File: src/rtl/uart_fifo_ctrl.sv
`default_nettype none
// ============================================================================
//  Module      : uart_fifo_ctrl
//  Description : Memory-mapped UART controller. Places a TX FIFO and an RX
//                FIFO between the core data bus and the UART_duplex
//                serializer. Bytes written to DATA are queued and launched
//                one at a time whenever the transmitter is free; bytes
//                received by the UART are captured automatically into the
//                RX FIFO. TX overflow and RX overrun are sticky flags.
//
//  Register map (word offsets, bus_addr):
//    0 DATA    W: push bus_wrdata[7:0] to TX FIFO
//              R: RX head byte (0 when empty), popped at the clock edge
//    1 STATUS  R: [0] tx_full   [1] tx_empty  [2] rx_full  [3] rx_empty
//                 [4] rx_overrun [5] tx_active [6] tx_overflow
//                 [15:8] tx_count [23:16] rx_count  (no side effects)
//    2 CONTROL W: [0] flush TX  [1] flush RX  [2] clear sticky flags
//              R: 0
//    3 reserved (reads 0, writes ignored)
//
//  Ports:
//    clk, rst            system clock, synchronous active-high reset
//    bus_sel             region select from the memory controller
//    bus_wren/bus_rden   write strobe / read (pop) strobe
//    bus_addr            word offset inside the region
//    bus_wrdata          write data
//    bus_rddata          combinational read data
//    uart_tx_data        byte presented to the UART transmitter
//    uart_tx_send        one-cycle launch pulse
//    uart_busy           UART transmitter busy
//    uart_rx_data        byte received by the UART
//    uart_rx_flag        UART byte-received flag
//    uart_rx_flag_clr    one-cycle flag-clear pulse
//
//  DATA_WIDTH must be at least 24 so the STATUS count fields fit.
//
//  Revision    : 1.0 - initial release
// ============================================================================
module uart_fifo_ctrl #(
  parameter int DATA_WIDTH = 32,
  parameter int TX_DEPTH   = 8,
  parameter int RX_DEPTH   = 8,
  parameter int ADDR_WIDTH = 2
) (
  input  logic                  clk,
  input  logic                  rst,
  input  logic                  bus_sel,
  input  logic                  bus_wren,
  input  logic                  bus_rden,
  input  logic [ADDR_WIDTH-1:0] bus_addr,
  input  logic [DATA_WIDTH-1:0] bus_wrdata,
  output logic [DATA_WIDTH-1:0] bus_rddata,
  output logic [7:0]            uart_tx_data,
  output logic                  uart_tx_send,
  input  logic                  uart_busy,
  input  logic [7:0]            uart_rx_data,
  input  logic                  uart_rx_flag,
  output logic                  uart_rx_flag_clr
);

  localparam int c_tx_aw = $clog2(TX_DEPTH);
  localparam int c_rx_aw = $clog2(RX_DEPTH);
  localparam int c_tx_cw = c_tx_aw + 1;
  localparam int c_rx_cw = c_rx_aw + 1;

  localparam logic [ADDR_WIDTH-1:0] c_addr_data   = ADDR_WIDTH'(0);
  localparam logic [ADDR_WIDTH-1:0] c_addr_status = ADDR_WIDTH'(1);
  localparam logic [ADDR_WIDTH-1:0] c_addr_ctrl   = ADDR_WIDTH'(2);

  typedef enum logic [1:0] {
    TX_IDLE       = 2'd0,
    TX_LAUNCH     = 2'd1,
    TX_WAIT_START = 2'd2,
    TX_WAIT_DONE  = 2'd3
  } tx_state_e;

  typedef enum logic [1:0] {
    RX_IDLE = 2'd0,
    RX_CLR  = 2'd1,
    RX_WAIT = 2'd2
  } rx_state_e;

  // --------------------------------------------------------------------------
  // Storage and state
  // --------------------------------------------------------------------------
  logic [7:0]         tx_mem_q [TX_DEPTH];
  logic [c_tx_aw-1:0] tx_wr_ptr_q, tx_rd_ptr_q;
  logic [c_tx_cw-1:0] tx_count_q,  tx_count_d;

  logic [7:0]         rx_mem_q [RX_DEPTH];
  logic [c_rx_aw-1:0] rx_wr_ptr_q, rx_rd_ptr_q;
  logic [c_rx_cw-1:0] rx_count_q,  rx_count_d;

  tx_state_e          tx_state_q, tx_state_d;
  rx_state_e          rx_state_q, rx_state_d;
  logic [7:0]         tx_data_q,  tx_data_d;

  logic               tx_ovf_q, rx_ovr_q;

  // --------------------------------------------------------------------------
  // Bus decode
  // --------------------------------------------------------------------------
  logic wr_acc, rd_acc, sel_data, sel_status, sel_ctrl, ctrl_wr;
  logic tx_flush, rx_flush, sticky_clr;

  assign wr_acc     = bus_sel & bus_wren;
  assign rd_acc     = bus_sel & bus_rden;
  assign sel_data   = (bus_addr == c_addr_data);
  assign sel_status = (bus_addr == c_addr_status);
  assign sel_ctrl   = (bus_addr == c_addr_ctrl);
  assign ctrl_wr    = wr_acc & sel_ctrl;
  assign tx_flush   = ctrl_wr & bus_wrdata[0];
  assign rx_flush   = ctrl_wr & bus_wrdata[1];
  assign sticky_clr = ctrl_wr & bus_wrdata[2];

  // Only the payload byte and the three control bits are consumed.
  logic unused_wrdata_hi;
  assign unused_wrdata_hi = ^bus_wrdata[DATA_WIDTH-1:8];

  // --------------------------------------------------------------------------
  // FIFO status and push/pop qualification
  // --------------------------------------------------------------------------
  logic tx_full, tx_empty, rx_full, rx_empty;
  logic tx_push, tx_pop, tx_ovf_set;
  logic rx_push, rx_pop, rx_ovr_set, rx_capture;

  assign tx_full  = (tx_count_q == c_tx_cw'(TX_DEPTH));
  assign tx_empty = (tx_count_q == '0);
  assign rx_full  = (rx_count_q == c_rx_cw'(RX_DEPTH));
  assign rx_empty = (rx_count_q == '0);

  // TX full check uses the pre-edge count, so a same-cycle FSM pop does not
  // make room for a bus push.
  assign tx_push    = wr_acc & sel_data & ~tx_full;
  assign tx_ovf_set = wr_acc & sel_data &  tx_full;

  // RX side: a bus pop in the same cycle frees the slot for the capture.
  assign rx_pop     = rd_acc & sel_data & ~rx_empty;
  assign rx_push    = rx_capture & (~rx_full | rx_pop);
  assign rx_ovr_set = rx_capture &   rx_full & ~rx_pop;

  always_comb begin
    tx_count_d = tx_count_q + c_tx_cw'(tx_push) - c_tx_cw'(tx_pop);
    rx_count_d = rx_count_q + c_rx_cw'(rx_push) - c_rx_cw'(rx_pop);
  end

  // --------------------------------------------------------------------------
  // TX FSM
  // --------------------------------------------------------------------------
  always_comb begin
    tx_state_d = tx_state_q;
    tx_data_d  = tx_data_q;
    tx_pop     = 1'b0;
    case (tx_state_q)
      TX_IDLE: begin
        if (!tx_empty && !uart_busy) begin
          tx_data_d  = tx_mem_q[tx_rd_ptr_q];
          tx_pop     = 1'b1;
          tx_state_d = TX_LAUNCH;
        end
      end
      TX_LAUNCH:     tx_state_d = TX_WAIT_START;
      TX_WAIT_START: if (uart_busy)  tx_state_d = TX_WAIT_DONE;
      TX_WAIT_DONE:  if (!uart_busy) tx_state_d = TX_IDLE;
      default:       tx_state_d = TX_IDLE;
    endcase
  end

  assign uart_tx_send = (tx_state_q == TX_LAUNCH);
  assign uart_tx_data = tx_data_q;

  // --------------------------------------------------------------------------
  // RX FSM: capture on the first sighting of the flag, then wait for the
  // UART to drop it so each assertion is taken exactly once.
  // --------------------------------------------------------------------------
  always_comb begin
    rx_state_d = rx_state_q;
    rx_capture = 1'b0;
    case (rx_state_q)
      RX_IDLE: begin
        if (uart_rx_flag) begin
          rx_capture = 1'b1;
          rx_state_d = RX_CLR;
        end
      end
      RX_CLR:  rx_state_d = RX_WAIT;
      RX_WAIT: if (!uart_rx_flag) rx_state_d = RX_IDLE;
      default: rx_state_d = RX_IDLE;
    endcase
  end

  assign uart_rx_flag_clr = (rx_state_q == RX_CLR);

  // --------------------------------------------------------------------------
  // Sequential state
  // --------------------------------------------------------------------------
  always_ff @(posedge clk) begin
    if (rst) begin
      tx_state_q <= TX_IDLE;
      rx_state_q <= RX_IDLE;
      tx_data_q  <= '0;
      tx_ovf_q   <= 1'b0;
      rx_ovr_q   <= 1'b0;
    end else begin
      tx_state_q <= tx_state_d;
      rx_state_q <= rx_state_d;
      tx_data_q  <= tx_data_d;
      // A new error on the clearing edge wins over the clear.
      tx_ovf_q   <= (tx_ovf_q & ~sticky_clr) | tx_ovf_set;
      rx_ovr_q   <= (rx_ovr_q & ~sticky_clr) | rx_ovr_set;
    end
  end

  // Flush overrides any push/pop on the same edge.
  always_ff @(posedge clk) begin
    if (rst || tx_flush) begin
      tx_wr_ptr_q <= '0;
      tx_rd_ptr_q <= '0;
      tx_count_q  <= '0;
    end else begin
      if (tx_push) tx_wr_ptr_q <= tx_wr_ptr_q + c_tx_aw'(1);
      if (tx_pop)  tx_rd_ptr_q <= tx_rd_ptr_q + c_tx_aw'(1);
      tx_count_q <= tx_count_d;
    end
  end

  always_ff @(posedge clk) begin
    if (rst || rx_flush) begin
      rx_wr_ptr_q <= '0;
      rx_rd_ptr_q <= '0;
      rx_count_q  <= '0;
    end else begin
      if (rx_push) rx_wr_ptr_q <= rx_wr_ptr_q + c_rx_aw'(1);
      if (rx_pop)  rx_rd_ptr_q <= rx_rd_ptr_q + c_rx_aw'(1);
      rx_count_q <= rx_count_d;
    end
  end

  // Storage arrays need no reset: contents are only visible via the pointers.
  always_ff @(posedge clk) begin
    if (tx_push) tx_mem_q[tx_wr_ptr_q] <= bus_wrdata[7:0];
  end

  always_ff @(posedge clk) begin
    if (rx_push) rx_mem_q[rx_wr_ptr_q] <= uart_rx_data;
  end

  // --------------------------------------------------------------------------
  // Read data mux
  // --------------------------------------------------------------------------
  always_comb begin
    bus_rddata = '0;
    if (sel_data) begin
      if (!rx_empty) bus_rddata[7:0] = rx_mem_q[rx_rd_ptr_q];
    end else if (sel_status) begin
      bus_rddata[0]     = tx_full;
      bus_rddata[1]     = tx_empty;
      bus_rddata[2]     = rx_full;
      bus_rddata[3]     = rx_empty;
      bus_rddata[4]     = rx_ovr_q;
      bus_rddata[5]     = (tx_state_q != TX_IDLE);
      bus_rddata[6]     = tx_ovf_q;
      bus_rddata[15:8]  = 8'(tx_count_q);
      bus_rddata[23:16] = 8'(rx_count_q);
    end
  end

endmodule
`default_nettype wire

File: config.mk
export PLATFORM = ihp-sg13g2
export DESIGN_NAME = uart_fifo_ctrl
export DESIGN_NICKNAME = d
export VERILOG_FILES = /design/src/rtl/uart_fifo_ctrl.sv
export SDC_FILE = /design/constraint.sdc
export NUM_CORES = 1
export LEC_CHECK = 0
export BUFFER_PORTS_ARGS = -buffer_cell sg13g2_buf_2
export CELL_PAD_IN_SITES_DETAIL_PLACEMENT = 2
export CELL_PAD_IN_SITES_GLOBAL_PLACEMENT = 2
export CORE_ASPECT_RATIO = 1.25
export CORE_MARGIN = 30
export CORE_UTILIZATION = 47
export DETAILED_ROUTE_END_ITERATION = 12
export HOLD_SLACK_MARGIN = 0.08
export PLACE_DENSITY_LB_ADDON = 0.3
export SYNTH_ARGS = -nofsm -noshare
export SYNTH_HDL_FRONTEND = slang
export SYNTH_SLANG_ARGS = --single-unit
File: constraint.sdc
create_clock -name clk -period 2.1 [get_ports clk]
set_input_delay 0 -clock clk [delete_from_list [all_inputs] [get_ports clk]]
set_output_delay 0 -clock clk [all_outputs]
set_load 0.01 [all_outputs]
Word level (Yosys, flattened, before mapping)
Memories as Yosys holds them, arrays and structs flattened. A register that Yosys moved wholly into a read port is not among the register bits.
Index checks and enable logic that the tools add are counted.
Widths: inputs -> output; s select.
{"block": "totals", "ff_bits": 26, "ramBits": 128, "inputBits": 49, "elab_cells": 95, "memories": 2}
{"block": "op_classes", "add_sub_neg": 8, "n_eq_ne": 14, "mux": 23, "n_bitwise": 24, "reduce_logical": 14}
{"memory": "rx_mem_q", "depth": 8, "width": 8, "read_ports": 1, "rd_clocked_by_memory_dff": 1, "write_ports": 1, "line_no": "90", "source": "logic [7:0] rx_mem_q [RX_DEPTH];"}
{"memory": "tx_mem_q", "depth": 8, "width": 8, "read_ports": 1, "rd_clocked_by_memory_dff": 1, "write_ports": 1, "line_no": "86", "source": "logic [7:0] tx_mem_q [TX_DEPTH];"}
{"cell": "$mux 12", "count": 2}
{"cell": "$and 1x1->1", "count": 16}
{"cell": "$mux 7", "count": 2}
{"cell": "$add 3x1->3 const B", "count": 4}
{"cell": "$mux 2", "count": 5}
{"cell": "$ne 2x2->1 const B", "count": 5}
{"cell": "$mux 1", "count": 9}
{"cell": "$add 4x1->4", "count": 2}
{"cell": "$eq 2x2->1 const B", "count": 4}
{"cell": "$eq 4x4->1 const B", "count": 2}
{"cell": "$logic_not 4->1", "count": 2}
{"cell": "$mux 8", "count": 1}
{"cell": "$pmux 2 s4", "count": 1}
{"cell": "$sub 4x1->4", "count": 2}
{"cell": "$eq 2x1->1 const B", "count": 3}
{"cell": "$logic_not 2->1", "count": 3}
{"cell": "$mux 3", "count": 2}
{"cell": "$pmux 2 s3", "count": 1}
{"cell": "$not 1->1", "count": 5}
{"cell": "$reduce_and 2->1", "count": 2}
{"cell": "$or 1x1->1", "count": 3}
{"cell": "$reduce_and 3->1", "count": 1}
{"cell": "$logic_not 1->1", "count": 2}
{"cell": "$logic_or 1x1->1", "count": 2}
{"cell": "2 further kinds", "count": 2}

Logic depth before layout (Yosys ltp)
Gate-level depths: netlist of the first run.
{"block": "depth", "ltp_word": 7, "ltp_mapped": 8, "depth_no_buf": 5}

Worst setup path before layout of the first run
No wires, ideal clock.
{"block": "synth_path", "kind": "flip-flop to flip-flop", "startpoint": "register rx_count_q[0]", "endpoint": "memory rx_mem_q[3][0]", "arrival_time_ns": 1.125, "required_time_ns": 1.982, "slack_ns": 0.858, "path_stages_with_launch": 8, "synth_period_minus_slack_ns": 1.242, "cell_sequence": "dfrbpq_1 -> buf_16 -> nor4_2 -> or4_1 -> a21oi_2 -> nand4_1 -> buf_8 -> mux2_1"}
{"block": "synth_via", "elab_chain_len": 7, "elab_cells_between_ends": 9, "classes_between": "1 x eq/ne; 2 x mux; 5 x bitwise; 1 x reduce/logical"}
{"item": "from (decl)", "line_no": "92", "source": "logic [c_rx_cw-1:0] rx_count_q, rx_count_d;"}
{"item": "from (signal assigned)", "line_no": "235", "source": "rx_count_q <= rx_count_d;"}
{"item": "$logic_not 4->1", "line_no": "130", "source": "assign rx_empty = (rx_count_q == '0);"}
{"item": "$not 1->1", "line_no": "138", "source": "assign rx_pop = rd_acc & sel_data & ~rx_empty;"}
{"item": "$and 1x1->1", "line_no": "138"}
{"item": "$or 1x1->1 *", "line_no": "139", "source": "assign rx_push = rx_capture & (~rx_full | rx_pop);"}
{"item": "$and 1x1->1 *", "line_no": "139"}
{"item": "$mux 1 *", "line_no": "245", "source": "if (rx_push) rx_mem_q[rx_wr_ptr_q] <= uart_rx_data;"}
{"item": "$mux 1 (not written as such) *", "line_no": "245"}
{"item": "to (decl)", "line_no": "90"}
Every way passes the cells marked *; elsewhere a longest branch is shown, timed or not.

Worst setup path after layout of the first run
{"block": "layout_path", "startpoint": "register rx_count_q[1]", "endpoint": "memory rx_mem_q[7][6]"}
The elaborated chain is that of the path after synthesis.

==> results.toml, run 1 <==
[placement]
gp_congestion = 0.510
place_area_um2 = 15700
dp.cells = 792
port_buffers = 50
pre_cts_slack_ps = 121
post-dp-hpwl_um = 21800

[power_and_ir_drop]
swShare = 0.169
max-vdd-ir-drop_mv = 6.28
pwr-share-comb = 0.072
leakagePower_uw = 0.900
pwr_density_cell_nw_per_um2 = 499
intPower_uw = 7300
clkPwrFrac = 0.379
power_uw = 8780
p_seq_frac = 0.548
p_switching_uw = 1490

[critical_path]
cp_data_arrival_time_ps = 2240
crit_family = "simple AND/OR/NAND/NOR gates"
critPathMaxFanout = 8
rrSetupSlack_ps = 110
slowest_delay_ps = 770
worstSetupStartpointType = "register"
cp_cell_sequence = "nor4_2, or4_1, a21oi_2, nand4_1, mux2_1"
path_class = "reg -> reg"
critPathCaptureType = "register"
crit_buf_inv = 0
required_ps = 2350
cpMaxStageDelayCell = "nand4_1"

[run_status]
violations = "max-fanout violations"
outcome = "finished, violations left"

[clock_network]
cts-resized-gates = 0
htree_levels = 5
clockBufferDepth = 3
cts_root_buffer = "buf_8"
clk_latency_ps = 380
cts_tree = "built"
cts.clk_slew.worst_paths_ps = 30
cts.sink_count = 165
numCtsBuffers = 49

[detailed_routing]
dr_wl_metal3_um = 11500
drcViolationCount = 0
drtPass1Iterations = 6
drt_iter0_markers = 328
dr_wl_metal4_um = 560
vias_per_cell = 6.14
metal2_length_um = 19300
wl_per_cell_um = 36.1
ant_nets = 0
drt_wl_total_um = 31400
num_vias = 5348

[yosys]
syn-cell-area_um2 = 14500
avgSynthCellArea_um2 = 23.7
synth_common_cells = "165 x dfrbpq_1, 133 x mux2_1, 41 x buf_1"
synth_warnings = 1
yosys.area.top_type_share = 0.556
synth_area_leaders = "dfrbpq_1 56%, mux2_1 17%, mux4_1 8.4%"
synth_cell_types = 37
yosysTopAreaCell = "dfrbpq_1"
synth_most_common_cell = "dfrbpq_1"
yosys_most_used_dff = "dfrbpq_1"
synthCells = 614
synth-seq-area-share = 0.556
ys_ff_latch = 165

[final_layout]
final_area_um2 = 17600
drive_above_1_share = 0.134
fin_cells = 871
fin_nets = 917
diodes = 0
synthToLayoutAreaGrowth_pct = 21.0

[timing]
holdWs_ps = 111
setup_slack_ps = 106
worst_pin_slew_ps = 937
slew_headroom = 0.626
period_needed_ps = 1990
hold_viol = 0
finalCritPeriodShare = 0.949
finClkSkew_ps = 7.92
drv_slew = 0
drv_fanout = 1
setup_violations = 0
fmax_mhz = 502

[grt]
use_metal4 = 0.00149
gr-total-overflow = 0
grt-busiest-layer = "Metal2"
grt_pass1_wl_um = 46900
grt_use_metal3 = 0.0974
grt_max_degree = 17
grt_pass1_vias = 5850
antenna_found_initial = 0
grtUsageTotal = 0.0745
grt_use_metal2 = 0.213

[floorplan]
n_tap_cell = 0
dieWidth_um = 217
die_y_um = 257
coreArea_um2 = 30300
rows = 51
start_util = 0.480
ios = 91
dieArea_um2 = 55800

[hold_path]
hold_path_class = "in -> reg"

[job]
cap_violations = 0
==> per-stage QoR <==
stage | setup TNS, ps | utilization
CTS | 0 | 0.580
detailed placement | 0 | 0.517
global route | -2.07 | 0.581
floorplan | 0 | -
global placement | 0 | 0.517
finish | 0 | 0.581
==> worst paths after layout <==
kind / start / endpoint / cells after the start
setup / recovery: rx_count_q[1] / rx_mem_q[7][6] / 5
hold / removal: bus_addr[0] / tx_wr_ptr_q[2] / 5
setup reg to reg: rx_count_q[1] / rx_mem_q[7][6] / 5
hold reg to reg: uart_tx_data[5] / uart_tx_data[5] / 2
==> cell families (layout without fill, tap and decap cells) <==
kind of cell,count (synthesis),in the layout,synth area share
XOR/XNOR,14,14,0.0140
buffers and inverters,91,169,0.0631
multiplexers,167,167,0.253
AND/OR/NAND/NOR,132,132,0.0836
flip-flops,165,165,0.556
other,2,181,0.000998
AO/OA/AOI/OAI,43,43,0.0297
==> power groups by stage <==
stage	Sequential [µW]	Clock [µW]	Combinational (µW)
2_1_floorplan	4790	0	481
3_3_place_gp	4820	0	558
3_5_place_dp	4840	0	583
4_1_cts	4810	3350	625
5_1_grt	4840	3500	696
6_report	4820	3330	637
==> final cells by class <==
class / instances / area (µm²)
fill: 1627 / 12700
sequential: 165 / 8080
multi-input combinational: 356 / 5520
clock buffer: 49 / 1500
tie: 181 / 1310
timing repair buffer: 104 / 1080
inverter: 11 / 61.7
clock inverter: 5 / 27.2
==> tightest hold or removal path: cells and delay by family <==
family	cells	cell delay (ps)
AOI/OAI and AO/OA	1	60
buffers and inverters	1	100
and+or+nand+nor	3	290
==> sequential cells by signal, indices dropped and copies added, names as in the netlist, 2 cells and up, named ones only <==
signal	flops
uart_tx_data	8
rx_rd_ptr_q	3
tx_mem_q	64
tx_state_q	2
rx_state_q	2
rx_count_q	4
rx_wr_ptr_q	3
tx_count_q	4
tx_rd_ptr_q	3
rx_mem_q	64
tx_wr_ptr_q	3
==> metal layers <==
layer / share of wire / up-vias
Metal1: - / 2660
Metal3: 0.37 / 85
Metal2: 0.62 / 2603
Metal5: 0 / -
Metal4: 0.018 / 0
==> repair_timing <==
action / CTS / global route
hold buffers: 22 / 0
setup buffers: 0 / 3
hold endpoints to repair: 152 / 0
setup endpoints to repair: 0 / 24
==> placed cells by master (no fill, tap or decap) <==
cell           Yosys  routed
dfrbpq_1         165     165
tiehi              1     165
mux2_1           133     133
buf_2             17      52
nor2_1            35      35
buf_8              6      33
mux4_1            32      32
buf_1             41      26
dlygate4sd3_1      0      22
o21ai_1           20      20
nand2_1           17      17
nor3_1            16      16
tielo              1      16
buf_16             1      16
inv_1             10      15
and2_1            12      12
nand4_1           12      12
nand2b_1          11      11
a21oi_1            9       9
a22oi_1            8       8
xnor2_1            8       8
nor2b_1            6       6
xor2_1             6       6
nand3_1            5       5
or3_1              4       4
nor4_1             4       4
buf_4             15       4
nor4_2             3       3
a21o_1             3       3
nor3_2             2       2
nand2_2            2       2
a221oi_1           2       2
mux2_2             2       2
inv_2              1       1
or4_1              1       1
nor2b_2            1       1
a21oi_2            1       1
and3_1             1       1
No activity file was read; power rests on OpenSTA's default activity.
==> run 2: changes to the inputs <==
--- a/config.mk
+++ b/config.mk
@@ -6,11 +6,9 @@
 export NUM_CORES = 1
 export LEC_CHECK = 0
 export BUFFER_PORTS_ARGS = -buffer_cell sg13g2_buf_2
-export CELL_PAD_IN_SITES_DETAIL_PLACEMENT = 2
-export CELL_PAD_IN_SITES_GLOBAL_PLACEMENT = 2
 export CORE_ASPECT_RATIO = 1.25
 export CORE_MARGIN = 30
-export CORE_UTILIZATION = 47
+export CORE_UTILIZATION = 55
 export DETAILED_ROUTE_END_ITERATION = 12
 export HOLD_SLACK_MARGIN = 0.08
 export PLACE_DENSITY_LB_ADDON = 0.3
==> run 2 against run 1 <==
Compared with the run above: the flow still finishes with violations (max-fanout violations); die area decreased by 11%; utilization is 9.5 points higher; via count is 4.9% lower; clock power fell by 1%; sequential power about the same; total power is 1.1% lower; flip-flop and latch count did not move; register-to-register slack improved by 100 ps; count of clock-buffer cells in the layout unchanged; critical path type unchanged; critical endpoint is now rx_mem_q[6][1]; highest routed layer unchanged.
==> results.toml, run 2 (synthesized netlist as in run 1, its figures left out) <==
[clock_network]
htree_levels = 5
numCtsBuffers = 49
clockBufferDepth = 3
cts.sink_count = 165
cts_root_buffer = "buf_8"
cts.clk_slew.worst_paths_ps = 30
clk_latency_ps = 380
cts_tree = "built"

[final_layout]
fin_nets = 928
synthToLayoutAreaGrowth_pct = 22.4
drive_above_1_share = 0.137
fillers = 1137
diodes = 0
fin_cells = 882
final_cell_mix = "165 x dfrbpq_1, 165 x tiehi, 133 x mux2_1"

[timing]
grt_setup_unrepaired = "false"
finClkSkew_ps = 20.7
finalCritPeriodShare = 0.902
drv_slew = 0
fmax_mhz = 528
slew_headroom = 0.651
setup_violations = 0
worst_pin_slew_ps = 876
period_needed_ps = 1890
final.setup.tns_ps = 0
hold_viol = 0
drv_fanout = 1

[floorplan]
ios = 91
dieWidth_um = 205
coreArea_um2 = 26300
die_y_um = 242
dieArea_um2 = 49700
n_tap_cell = 0
rows = 48
start_util = 0.553

[hold_path]
hold_path_class = "in -> reg"

[detailed_routing]
drtPass1Iterations = 4
wl_per_cell_um = 29.0
metal2_length_um = 15400
vias_per_cell = 5.77
ant_nets = 0
dr_wl_metal3_um = 9670
drt_wl_total_um = 25600
dr_wl_metal4_um = 529
top_layer_used = "Metal4"
drt_iter0_markers = 271
drcViolationCount = 0
num_vias = 5085

[power_and_ir_drop]
max-vdd-ir-drop_mv = 3.56
pwr_density_cell_nw_per_um2 = 488
intPower_uw = 7300
p_seq_frac = 0.552
pwr-share-comb = 0.069
swShare = 0.160
clkPwrFrac = 0.378
leakagePower_uw = 0.669
p_switching_uw = 1390

[critical_path]
cp_data_arrival_time_ps = 2130
worstSetupStartpointType = "register"
required_ps = 2340
critPathMaxFanout = 8
critPathCaptureType = "register"
path_class = "reg -> reg"

[grt]
grt_pass1_vias = 5385
grt_max_degree = 17
antenna_found_initial = 0
grt_pass1_wl_um = 38500
grtUsageTotal = 0.0685
gr-total-overflow = 0

[placement]
post-dp-hpwl_um = 18500
gp_congestion = 0.532
dp.cells = 792
port_buffers = 50

[run_status]
outcome = "finished, violations left"
violations = "max-fanout violations"

[job]
cap_violations = 0
## run 2: path summary, 6_finish.rpt
check,slack [ps],endpoint,startpoint,depth (start not counted)
worst max-delay path,210,rx_mem_q[6][1],rx_count_q[1],5
worst min register to register,310,uart_tx_data[4],uart_tx_data[4],2
worst min-delay path,140,rx_wr_ptr_q[1],bus_rden,6
worst max register to register,210,rx_mem_q[6][1],rx_count_q[1],5
## run 2: critical path: stages, from the launching register on
cell	delay, ps
dfrbpq_1	240
nor4_2	80
or4_1	230
a21oi_2	170
nand4_1	760
mux2_1	280
## run 2: what timing repair did
action	4_1_cts	5_1_grt
hold buffers	29	0
gates resized for setup	0	0
setup endpoints to repair	0	32
endpoints found under the hold margin	151	0
setup buffers	0	7
## run 2: layout make-up
type                       instances  area, µm²  share of cell area
multi-input combinational        356       5520               0.310
clock buffer                      49       1500              0.0845
sequential                       165       8080               0.454
clock inverter                     5       27.2             0.00153
tie                              181       1310              0.0738
inverter                          11       61.7             0.00347
timing repair buffer             115       1280              0.0718
## run 2: through the flow
stage,setup slack (ps),total power (µW),hold WS [ps],utilization,area (µm²)
floorplan,858,5270,118,-,15800
global placement,276,5360,200,0.595,15700
detailed placement,238,5390,206,0.595,15700
CTS,27.9,8710,122,0.671,17700
global route,77.0,8950,168,0.676,17800
finish,206,8690,143,0.676,17800
## run 2: layer usage
| layer | global-route usage | vias to the layer above |
|---|---|---|
| Metal1 | - | 2677 |
| Metal2 | 0.190 | 2321 |
| Metal3 | 0.0939 | 87 |
| Metal4 | 0.000178 | 0 |
| Metal5 | 0 | - |
## run 2: power groups by stage
stage	Sequential, µW	Combinational [µW]	Clock, µW
after floorplan	4790	481	0
after detailed placement	4830	558	0
after global routing	4820	660	3470
after global placement	4820	543	0
after CTS	4800	596	3320
final	4800	603	3290
